File: src/rtl/fetch_unit.sv
// fetch_unit: sequential instruction fetch stage. Issues word-aligned requests,
// buffers in-order responses in a small prefetch FIFO and presents {pc, inst}
// to the decoder. A redirect flushes buffered entries and drops in-flight ones.
module fetch_unit #(
    parameter int unsigned     XLEN     = 32,
    parameter logic [XLEN-1:0] RESET_PC = 32'h0000_0000,
    parameter int unsigned     DEPTH    = 2
) (
    input  logic            clk,
    input  logic            rst,
    output logic            imem_req_valid,
    input  logic            imem_req_ready,
    output logic [XLEN-1:0] imem_req_addr,
    input  logic            imem_rsp_valid,
    input  logic [XLEN-1:0] imem_rsp_data,
    output logic            inst_valid,
    input  logic            inst_ready,
    output logic [XLEN-1:0] inst_pc,
    output logic [XLEN-1:0] inst_data,
    input  logic            redirect_valid,
    input  logic [XLEN-1:0] redirect_pc
);
    localparam int unsigned     CW           = $clog2(DEPTH + 1);
    localparam int unsigned     PW           = (DEPTH > 1) ? $clog2(DEPTH) : 1;
    localparam logic [CW-1:0]   CNT_ZERO     = {CW{1'b0}};
    localparam logic [CW-1:0]   CNT_ONE      = CW'(1'b1);
    localparam logic [CW:0]     CREDIT_LIMIT = (CW+1)'(DEPTH);
    localparam logic [PW-1:0]   PTR_ZERO     = {PW{1'b0}};
    localparam logic [PW-1:0]   PTR_ONE      = PW'(1'b1);
    localparam logic [PW-1:0]   PTR_LAST     = PW'(DEPTH - 1);
    localparam logic [XLEN-1:0] PC_STEP      = XLEN'(3'd4);
    localparam logic [XLEN-1:0] ALIGN_MASK   = ~XLEN'(2'b11);

    // Architectural state
    logic [XLEN-1:0] pc_r;
    logic [XLEN-1:0] rsp_pc_r;
    logic [CW-1:0]   outstanding_r;
    logic [CW-1:0]   count_r;
    logic [CW-1:0]   discard_r;
    logic [PW-1:0]   rd_ptr_r;
    logic [PW-1:0]   wr_ptr_r;
    logic [XLEN-1:0] fifo_pc_r   [DEPTH];
    logic [XLEN-1:0] fifo_data_r [DEPTH];

    // Per-cycle decode
    logic            inst_valid_s;
    logic            req_valid_s;
    logic            pop_s;
    logic            push_s;
    logic            rsp_ok_s;
    logic            req_fire_s;
    logic [CW:0]     credit_sum_s;
    logic [CW-1:0]   outstanding_nxt_s;
    logic [XLEN-1:0] redirect_target_s;

    // Circular pointer advance for a FIFO whose depth need not be a power of two.
    function automatic logic [PW-1:0] next_ptr(input logic [PW-1:0] ptr);
        return (ptr == PTR_LAST) ? PTR_ZERO : (ptr + PTR_ONE);
    endfunction

    // Handshake decode: the slot being popped this cycle already counts as free
    // credit, which is what lets a 2-entry FIFO sustain one instruction per cycle.
    always_comb begin
        inst_valid_s      = (count_r != CNT_ZERO) && !redirect_valid && !rst;
        pop_s             = inst_valid_s && inst_ready;
        credit_sum_s      = {1'b0, outstanding_r} + {1'b0, count_r}
                            - (pop_s ? {1'b0, CNT_ONE} : {(CW+1){1'b0}});
        req_valid_s       = !rst && !redirect_valid && (credit_sum_s < CREDIT_LIMIT);
        req_fire_s        = req_valid_s && imem_req_ready;
        rsp_ok_s          = imem_rsp_valid && (outstanding_r != CNT_ZERO) && !rst;
        push_s            = rsp_ok_s && !redirect_valid && (discard_r == CNT_ZERO);
        redirect_target_s = redirect_pc & ALIGN_MASK;
        case ({req_fire_s, rsp_ok_s})
            2'b10:   outstanding_nxt_s = outstanding_r + CNT_ONE;
            2'b01:   outstanding_nxt_s = outstanding_r - CNT_ONE;
            default: outstanding_nxt_s = outstanding_r;
        endcase
    end

    assign imem_req_valid = req_valid_s;
    assign imem_req_addr  = pc_r;
    assign inst_valid     = inst_valid_s;
    assign inst_pc        = fifo_pc_r[rd_ptr_r];
    assign inst_data      = fifo_data_r[rd_ptr_r];

    // Fetch PC, credit counters and FIFO pointers; redirect flushes and arms discard.
    always_ff @(posedge clk) begin
        if (rst) begin
            pc_r          <= RESET_PC;
            rsp_pc_r      <= RESET_PC;
            outstanding_r <= CNT_ZERO;
            count_r       <= CNT_ZERO;
            discard_r     <= CNT_ZERO;
            rd_ptr_r      <= PTR_ZERO;
            wr_ptr_r      <= PTR_ZERO;
        end else if (redirect_valid) begin
            pc_r          <= redirect_target_s;
            rsp_pc_r      <= redirect_target_s;
            outstanding_r <= outstanding_nxt_s;
            discard_r     <= outstanding_nxt_s;
            count_r       <= CNT_ZERO;
            rd_ptr_r      <= PTR_ZERO;
            wr_ptr_r      <= PTR_ZERO;
        end else begin
            outstanding_r <= outstanding_nxt_s;
            if (req_fire_s) begin
                pc_r <= pc_r + PC_STEP;
            end
            if (rsp_ok_s && (discard_r != CNT_ZERO)) begin
                discard_r <= discard_r - CNT_ONE;
            end
            if (push_s) begin
                rsp_pc_r <= rsp_pc_r + PC_STEP;
                wr_ptr_r <= next_ptr(wr_ptr_r);
            end
            if (pop_s) begin
                rd_ptr_r <= next_ptr(rd_ptr_r);
            end
            case ({push_s, pop_s})
                2'b10:   count_r <= count_r + CNT_ONE;
                2'b01:   count_r <= count_r - CNT_ONE;
                default: count_r <= count_r;
            endcase
        end
    end

    // Prefetch FIFO storage: each accepted response is written with its PC.
    always_ff @(posedge clk) begin
        if (rst) begin
            for (int unsigned i = 0; i < DEPTH; i++) begin
                fifo_pc_r[i]   <= {XLEN{1'b0}};
                fifo_data_r[i] <= {XLEN{1'b0}};
            end
        end else if (push_s) begin
            fifo_pc_r[wr_ptr_r]   <= rsp_pc_r;
            fifo_data_r[wr_ptr_r] <= imem_rsp_data;
        end
    end

endmodule

File: config.mk
export PLATFORM = ihp-sg13g2
export DESIGN_NAME = fetch_unit
export DESIGN_NICKNAME = d
export VERILOG_FILES = /design/src/rtl/fetch_unit.sv
export SDC_FILE = /design/constraint.sdc
export NUM_CORES = 1
export LEC_CHECK = 0
export ABC_AREA = 0
export BUFFER_PORTS_ARGS = -buffer_cell sg13g2_buf_4
export CAP_MARGIN = 10
export CORE_MARGIN = 20
export CORE_UTILIZATION = 55
export CTS_BUF_LIST = sg13g2_buf_16
export CTS_CLUSTER_SIZE = 8
export DETAILED_ROUTE_END_ITERATION = 8
export PLACE_DENSITY = 0.79
export REMOVE_ABC_BUFFERS = 1
export SYNTH_ARGS = -nofsm -noshare
export SYNTH_HDL_FRONTEND = slang
export SYNTH_SLANG_ARGS = --single-unit
File: constraint.sdc
create_clock -name clk -period 3.5 [get_ports clk]
set_input_delay 0.525 -clock clk [delete_from_list [all_inputs] [get_ports clk]]
set_output_delay 0.525 -clock clk [all_outputs]
set_load 0.01 [all_outputs]
# Word-level counts from Yosys, hierarchy flattened
# Memory sizes are Yosys's and may differ from the RTL's. A register that Yosys moved wholly into a read port is not among the register bits.
# Index checks and enable logic that the tools add are counted.
# totals
reg_bits,72
ramBits,128
input_bits,70
out_inout_bits,98
elab_cells,77
mem_count,2
# classes
add_sub_neg,11
order_cmp,1
eq_ne,4
muxes,26
reduce_logical,24
# memory_table
memory,depth,width,read_ports,rd_clocked_by_memory_dff,write_ports,line_no,source
fifo_data_r,2,32,1,1,2,43,logic [XLEN-1:0] fifo_data_r [DEPTH];
fifo_pc_r,2,32,1,1,2,42,logic [XLEN-1:0] fifo_pc_r [DEPTH];
# ops
op,n
$mux 32,6
$add 32x3->32 const B,2
$reduce_or 32->1,2
$mux 1,16
$reduce_bool 2->1,7
$logic_and 1x1->1,11
$pmux 2 s2,2
$sub 2x1->2 const B,3
$add 2x1->2 const B,2
$eq 2x1->1 const B,2
$eq 2x2->1 const B,2
$mux 2,2
$add 2x2->3,1
$lt 3x2->1 const B,1
$sub 3x1->3,1
$add 1x1->1 const B,2
$logic_not 1->1,2
$logic_not 2->1,1
$reduce_or 2->1,1

# Longest topological paths before layout
# Gate-level depths: netlist (run 1).
# logic_depth
word_depth,12
depth_mapped,11
mapped_depth_nobuf,6

# Worst setup path after synthesis (run 1)
# OpenSTA, ideal clock, no wires.
# synth_timing
path_kind,in2reg
startpoint,input port redirect_valid
endpoint,"register pc_r[12], in the netlist imem_req_addr[12]"
arrival_ns,1.507
required_ns,3.383
slack_ns,1.876
stages,9
n_path_buf,3
cell_sequence,buf_4 or2_1 nor3_1 and3_1 buf_4 buf_8 nand4_1 mux2_1 and2_1
# synth_via
elab_chain_cells,10
elab_cells_between_ends,12
cone_classes,add/sub: 1; order compare: 1; mux: 2; reduce/logical: 8
# synth_lines
element,line_no,source
start: declaration,20,"input logic redirect_valid,"
$logic_not 1->1,"64, 68",
$logic_and 1x1->1 (2 in series),64,inst_valid_s = (count_r != CNT_ZERO) && !redirect_valid && !rst;
$logic_and 1x1->1,65,pop_s = inst_valid_s && inst_ready;
$mux 1,67,"- (pop_s ? {1'b0, CNT_ONE} : {(CW+1){1'b0}});"
$sub 3x1->3,67,
$lt 3x2->1,68,req_valid_s = !rst && !redirect_valid && (credit_sum_s < CREDIT_LIMIT);
$logic_and 1x1->1,68,
$logic_and 1x1->1,69,req_fire_s = req_valid_s && imem_req_ready;
$reduce_bool 2->1 (no source line),--,
end signal: assignment,97,pc_r <= redirect_target_s;
end signal: assignment,107,pc_r <= pc_r + PC_STEP;
end: declaration,35,logic [XLEN-1:0] pc_r;
# Parallel ways exist; a longest one is shown, timed or not.
# A chain may end at the register's enable or synchronous reset.

==> flow_summary.json, run 1 <==
{
  "crit_type": "register to primary output",
  "ys_ff_latch": 193,
  "hold_path_end": "fifo_pc_r[0][18]",
  "rsz0062_at_grt": "false",
  "die_w_um": 222.3,
  "reg2regPathDepth": 8,
  "grt_pass1_vias": 8695,
  "finalCritPeriodShare": 0.5743,
  "yosysSeqAreaShare": 0.5173,
  "critPathRequiredTime_ns": 2.97,
  "cts_root_buf": "buf_16",
  "rr_startpoint": "outstanding_r[0]",
  "drc": 0,
  "drv_fanout": 1,
  "first_iter_violations": 417,
  "syn_inst": 1113,
  "cts_hold_buf": 0,
  "status": "finished with violations",
  "ys_warn_count": 1,
  "final_util": 0.7429,
  "grt.overflow.total": 0,
  "n_tap_cell": 0,
  "fin_total_pwr_mw": 6.210,
  "drive_above_1_share": 0.1474,
  "slew_headroom": 0.7686,
  "cp-end-kind": "primary output",
  "hpwl_mm": 28.85,
  "leakage_nw": 700.0,
  "core-area_um2": 32320,
  "clock_path_buffers": 3,
  "max_stage_delay_ns": 0.25,
  "r2r_end": "fifo_pc_r[0][4]",
  "n_antenna_cell": 0,
  "clock_skew_ns": 0.003892,
  "min_from": "fifo_pc_r[0][18]",
  "h-tree-depth": 5,
  "clk_pin_slew_ns": 0.02,
  "fmax_ghz": 0.4975,
  "postSynthAreaPerCell_um2": 16.42,
  "tritoncts": "built",
  "via_per_inst": 5.645,
  "synth.cell_area_um2": 18280,
  "fp.dieH_um": 222.3,
  "die-area_um2": 49420,
  "row_count": 47,
  "whs_path_depth": 2,
  "path_max_fanout": 8,
  "ant_nets": 0,
  "layout_min_cycle_time_ns": 2.010,
  "finalHoldViolCount": 0,
  "setup_viol": 0,
  "wire_per_inst_um": 24.84,
  "grt_max_degree": 17,
  "violations": "fanout limit",
  "cts_sinks": 193,
  "cp-start-kind": "register",
  "place_inst": 1470,
  "rrSetupSlack_ns": 1.57,
  "grt_usage": 0.1021,
  "power_density_nw_per_um2": 258.6,
  "layout.nets": 1591,
  "antenna_found_initial": 0,
  "syn_to_final_growth_pct": 31.37,
  "postCtsSetupBuffers": 0,
  "worst-endpoint-arrival_ns": 1.49,
  "crit_chain": "buf_1, buf_1, buf_1, mux2_1, buf_4",
  "critical_path.slowest_cell": "buf_1",
  "ys_types": 35,
  "cap_violations": 0,
  "routed_wl_mm": 37.75,
  "place.gp.congestion": 0.5308,
  "synth_ff_type": "dfrbpq_1",
  "cp_common_cell": "buf_1",
  "final-instance-count-excl-fill": 1520,
  "clock_latency_ns": 0.29,
  "grt_pass1_wl_mm": 58.74,
  "cts_buffers": 49,
  "start_util": 0.5655,
  "worst-slew-pin-transition_ns": 0.5802,
  "dr.pass1.iters": 4,
  "peakVddDrop_mv": 5.040,
  "drv_slew": 0,
  "portBuffers": 161,
  "hp-class": "register to register",
  "postCtsResizedCells": 0,
  "num_vias": 8581,
  "ios": 168
}
==> layer usage <==
metal	vias to the layer above	global-route usage	wire, um
Metal5	-	0	0
Metal4	0	0.001887	969
Metal3	180	0.1582	16430
Metal2	3884	0.2595	20350
Metal1	4517	-	-
==> final cells by class <==
class | instances | area [um2]
flip-flops and latches | 193 | 9455
clock inverters | 1 | 5.443
inverters | 15 | 81.65
clock buffers | 49 | 2223
multi-input cells | 799 | 7711
tie cells | 197 | 1430
fillers | 1391 | 8308
repair buffers | 266 | 3106
==> how the worst max path moves through the flow <==
stage | from | cells past startpoint | endpoint | slack, ns
after floorplan | imem_rsp_valid | 5 | fifo_data_r[0][0] | -1.68
after global placement | imem_rsp_valid | 9 | fifo_pc_r[0][2] | 1.21
after detailed placement | imem_rsp_valid | 9 | fifo_pc_r[0][2] | 1.20
after CTS | register | 5 | inst_data[1] | 1.46
after global routing | register | 5 | inst_data[1] | 1.34
final | register | 5 | inst_data[8] | 1.49
==> critical path, delay by kind of cell (launching register included) <==
kind	cells	cell delay, ns
flops	1	0.23
buf+inv	4	0.77
mux	1	0.20
==> sequential cells by signal, summed over array words and instances, names as in the netlist, named ones only <==
signal         count
discard_r          2
count_r            2
rd_ptr_r           1
rsp_pc_r          30
wr_ptr_r           1
imem_req_addr     30
outstanding_r      2
fifo_data_r       64
fifo_pc_r         60
==> synthesized netlist by cell type, drive strengths merged (7+ instances only) <==
master,count,share of area
nand2,290,0.12
dfrbpq,193,0.52
o21ai,162,0.080
buf,104,0.056
mux2,67,0.067
a21oi,61,0.031
nor2,47,0.019
xnor2,26,0.021
nand3,24,0.012
and2,20,0.0099
nor3,17,0.0092
inv,15,0.0045
xor2,15,0.012
a22oi,14,0.0083
nand4,13,0.0077
nor4,7,0.0066
==> power by group <==
| part | switching, mW | internal (mW) |
|---|---|---|
| clock | 0.791 | 2.03 |
| combinational | 0.154 | 0.127 |
| sequential | 0.0453 | 3.06 |
==> layout by cell type (no fill, tap or decap), types with 4 or more instances in the layout <==
| master | netlist | final |
|---|---|---|
| o21ai_1 | 162 | 162 |
| nand4_1 | 13 | 13 |
| and3_1 | 5 | 5 |
| a21oi_1 | 60 | 60 |
| buf_16 | 0 | 49 |
| nor4_2 | 4 | 4 |
| xor2_1 | 15 | 15 |
| nand2_1 | 290 | 290 |
| tiehi | 1 | 193 |
| buf_1 | 59 | 101 |
| a22oi_1 | 14 | 14 |
| dfrbpq_1 | 193 | 193 |
| and2_1 | 20 | 20 |
| a221oi_1 | 5 | 5 |
| buf_4 | 17 | 161 |
| and4_1 | 6 | 6 |
| or2_1 | 4 | 4 |
| buf_2 | 22 | 4 |
| inv_1 | 15 | 16 |
| tielo | 1 | 4 |
| nand2b_1 | 4 | 4 |
| nand3_1 | 24 | 24 |
| nor2b_1 | 5 | 5 |
| nor3_1 | 15 | 15 |
| mux2_1 | 66 | 66 |
| nor2_1 | 45 | 45 |
| xnor2_1 | 26 | 26 |
==> cell families (layout without fill, tap and decap cells) <==
family                 after synthesis  after routing  share of synthesized area
AO/OA/AOI/OAI                      244            244                     0.1247
XOR/XNOR                            41             41                    0.03256
buffers and inverters              119            331                    0.06006
flip-flops                         193            193                     0.5173
multiplexers                        67             67                    0.06661
other                                2            197                  0.0007941
AND/OR/NAND/NOR                    447            447                     0.1980
==> through the flow <==
stage	hold slack (ns)	worst slack (ns)	TNS, ns	area [um2]
6_report	0.2948	1.490	0	24010
5_1_grt	0.3105	1.341	0	24010
4_1_cts	0.2978	1.458	0	24010
3_5_place_dp	0.2895	1.195	0	21780
3_3_place_gp	0.2869	1.215	0	21780
2_1_floorplan	0.2771	-1.678	-104.01	18680
Note: power is estimated with default switching activity, not from simulation.
==> run 2: changes to the inputs <==
ABC_AREA = 1   (was 0)
PLACE_DENSITY = 0.8   (was 0.79)
clock period = 2 ns   (was 3.5 ns; I/O delays follow)
==> flow_summary.json, run 2 <==
{
  "status": "finished with violations",
  "violations": "fanout limit, setup timing",
  "clock_latency_ns": 0.29,
  "via_per_inst": 5.507,
  "core-area_um2": 30630,
  "yosysSeqAreaShare": 0.5508,
  "ys_warn_count": 1,
  "cts_buffers": 49,
  "worst-slew-pin-transition_ns": 0.4366,
  "fin_total_pwr_mw": 10.87,
  "synth_ff_type": "dfrbpq_1",
  "leakage_nw": 603.0,
  "tns_ns": -4.073,
  "rr_startpoint": "rsp_pc_r[3]",
  "first_iter_violations": 506,
  "critPathRequiredTime_ns": 2.16,
  "critical_path.slowest_cell": "dfrbpq_1",
  "synth_top_area_share": 0.5508,
  "postSynthAreaPerCell_um2": 16.35,
  "finalHoldViolCount": 0,
  "cp-startpoint": "rsp_pc_r[3]",
  "top_regs": "fifo_data_r x64, fifo_pc_r x60",
  "clock_path_buffers": 3,
  "die_w_um": 216.7,
  "cts_sinks": 193,
  "die-area_um2": 46940,
  "final_util": 0.7910,
  "ys_types": 29,
  "antenna_found_initial": 0,
  "rsz0062_at_grt": "true",
  "grt_usage": 0.1101,
  "synth_top_cell_by_area": "dfrbpq_1",
  "layout.nets": 1656,
  "h-tree-depth": 5,
  "hpwl_mm": 28.12,
  "slew_headroom": 0.8259,
  "layout_min_cycle_time_ns": 2.456,
  "setup_viol": 17,
  "cts_root_buf": "buf_16",
  "worst-endpoint-arrival_ns": 2.61,
  "cp-end-kind": "register",
  "worst-path-buf-inv": 5,
  "dr.pass1.iters": 4,
  "synthTopCellsByCount": "203 x nand2_1, 193 x dfrbpq_1, 142 x o21ai_1",
  "crit_path_end": "rsp_pc_r[28]",
  "largest-register": "fifo_data_r",
  "power_density_nw_per_um2": 448.6,
  "syn_inst": 1050,
  "place_inst": 1488,
  "cap_violations": 0,
  "cp-start-kind": "register",
  "drc": 0,
  "rrSetupSlack_ns": -0.46,
  "grt_pass1_vias": 9126,
  "hp-class": "input pin to register",
  "cp_common_cell": "nand4_1",
  "clk_pin_slew_ns": 0.02,
  "drv_fanout": 1,
  "max_stage_delay_ns": 0.19,
  "peakVddDrop_mv": 10.42,
  "portBuffers": 161,
  "yosys.cell_count.top_type": "nand2_1",
  "cts_hold_buf": 0,
  "drv_slew": 0,
  "fp.dieH_um": 216.7,
  "place.gp.congestion": 0.5444,
  "cp.depth": 19,
  "grt_pass1_wl_mm": 61.32,
  "num-fill-cells": 1211,
  "fmax_ghz": 0.4072,
  "critical_path.top_delay_family": "simple AND/OR/NAND/NOR gates",
  "row_count": 46,
  "synth.cell_area_um2": 17170,
  "n_antenna_cell": 0,
  "largest_register_ffs": 64,
  "wire_per_inst_um": 24.45,
  "synth_area_leaders": "dfrbpq_1 55%, nand2_1 8.6%, o21ai_1 7.5%",
  "worst_slack_ns": -0.4556,
  "clock_skew_ns": 0.007093,
  "crit_type": "register to register",
  "syn_to_final_growth_pct": 41.14,
  "num_vias": 8729,
  "start_util": 0.5604,
  "n_tap_cell": 0,
  "drive_above_1_share": 0.1817,
  "finalCritPeriodShare": 1.228,
  "grt.overflow.total": 0,
  "path_max_fanout": 3,
  "routed_wl_mm": 38.76,
  "final-instance-count-excl-fill": 1585,
  "tritoncts": "built",
  "r2r_end": "rsp_pc_r[28]",
  "ys_ff_latch": 193,
  "reg2regPathDepth": 19,
  "ant_nets": 0,
  "crit_chain": "nand2_2, nor3_2, buf_1, nand4_1, buf_2, nor3_2, nand4_1, nor3_2, nand4_1, nor3_2, nand4_1, buf_2, buf_1, nor3_1, nand3_1, buf_1, nand2_1, nand4_1, a21oi_1",
  "ios": 168,
  "grt_max_degree": 17,
  "layout_commonest_cell": "nand2_1",
  "mostFrequentLayoutCells": "196 x nand2_1, 193 x tiehi, 189 x dfrbpq_1"
}
[run 2: cell count changes in the layout (fill, tap and decap cells not counted), moves of 14 or more]
cell and delta:
buf_2 +23, nand3_1 +17, a21oi_1 +27, buf_1 +61
inv_1 +93, nand2_2 +14, xnor2_1 -16, a22oi_1 +18
o21ai_1 -20, nand2_1 -94, and2_1 -18, nor2_1 -19
[run 2: how the worst min path moves through the flow]
stage | slack, ns | start | end | cells past startpoint
5_1_grt | 0.18 | imem_rsp_data[5] | fifo_data_r[0][5] | 3
2_1_floorplan | 0.27 | fifo_data_r[0][0] | fifo_data_r[0][0] | 2
4_1_cts | 0.18 | imem_rsp_data[8] | fifo_data_r[1][8] | 3
3_3_place_gp | 0.28 | fifo_data_r[0][21] | fifo_data_r[0][21] | 2
6_report | 0.20 | imem_rsp_data[31] | fifo_data_r[0][31] | 3
3_5_place_dp | 0.28 | fifo_data_r[0][4] | fifo_data_r[0][4] | 2
[run 2: what timing repair did]
| item | 4_1_cts | 5_1_grt |
|---|---|---|
| setup buffers | 60 | 13 |
| endpoints found under the setup margin | 15 | 36 |
| pin swaps | 7 | 15 |
| gates resized for setup | 9 | 21 |
[run 2: cell families (layout without fill, tap and decap cells)]
kind of cell | count (synthesis) | count (layout) | synth area share
other cells | 2 | 197 | 0.0008456
buf+inv | 183 | 523 | 0.06649
xor+xnor | 19 | 19 | 0.01607
mux | 62 | 62 | 0.06554
flops | 193 | 193 | 0.5508
compound gates | 266 | 266 | 0.1455
simple gates | 325 | 325 | 0.1548
[run 2: through the flow]
stage / setup slack [ns] / hold slack, ns / area, um2
after floorplan: -2.084 / 0.2676 / 18070
after global placement: -0.2265 / 0.2772 / 21570
after detailed placement: -0.2996 / 0.2807 / 21570
after CTS: -0.2929 / 0.1752 / 24260
after global routing: -0.6055 / 0.1759 / 24230
final: -0.4556 / 0.2005 / 24230
[run 2: cell type report]
type                            count  area, um2  share of cell area
Clock inverter                      1      5.443           0.0002247
Timing Repair Buffer              357       3877              0.1600
Inverter                          116      645.9             0.02666
Tie cell                          197       1430             0.05901
Clock buffer                       49       2223             0.09174
Sequential cell                   193       9462              0.3905
Multi-Input combinational cell    672       6584              0.2718
[run 2: per-layer routing]
| metal | vias up | routed length (um) | global-route usage |
|---|---|---|---|
| Metal1 | 4509 | - | - |
| Metal2 | 3983 | 21490 | 0.2933 |
| Metal3 | 237 | 15890 | 0.1608 |
| Metal4 | 0 | 1373 | 0.001495 |
| Metal5 | - | 0 | 0 |
[run 2: tightest hold or removal path: cells and delay by family]
kind            cells  cell delay, ns
compound gates      1            0.06
buf+inv             2            0.10
[run 2: power breakdown]
part,internal (mW),switching (mW)
Clock,3.55,1.40
Sequential,5.35,0.0505
Combinational,0.221,0.299
Total,9.12,1.75
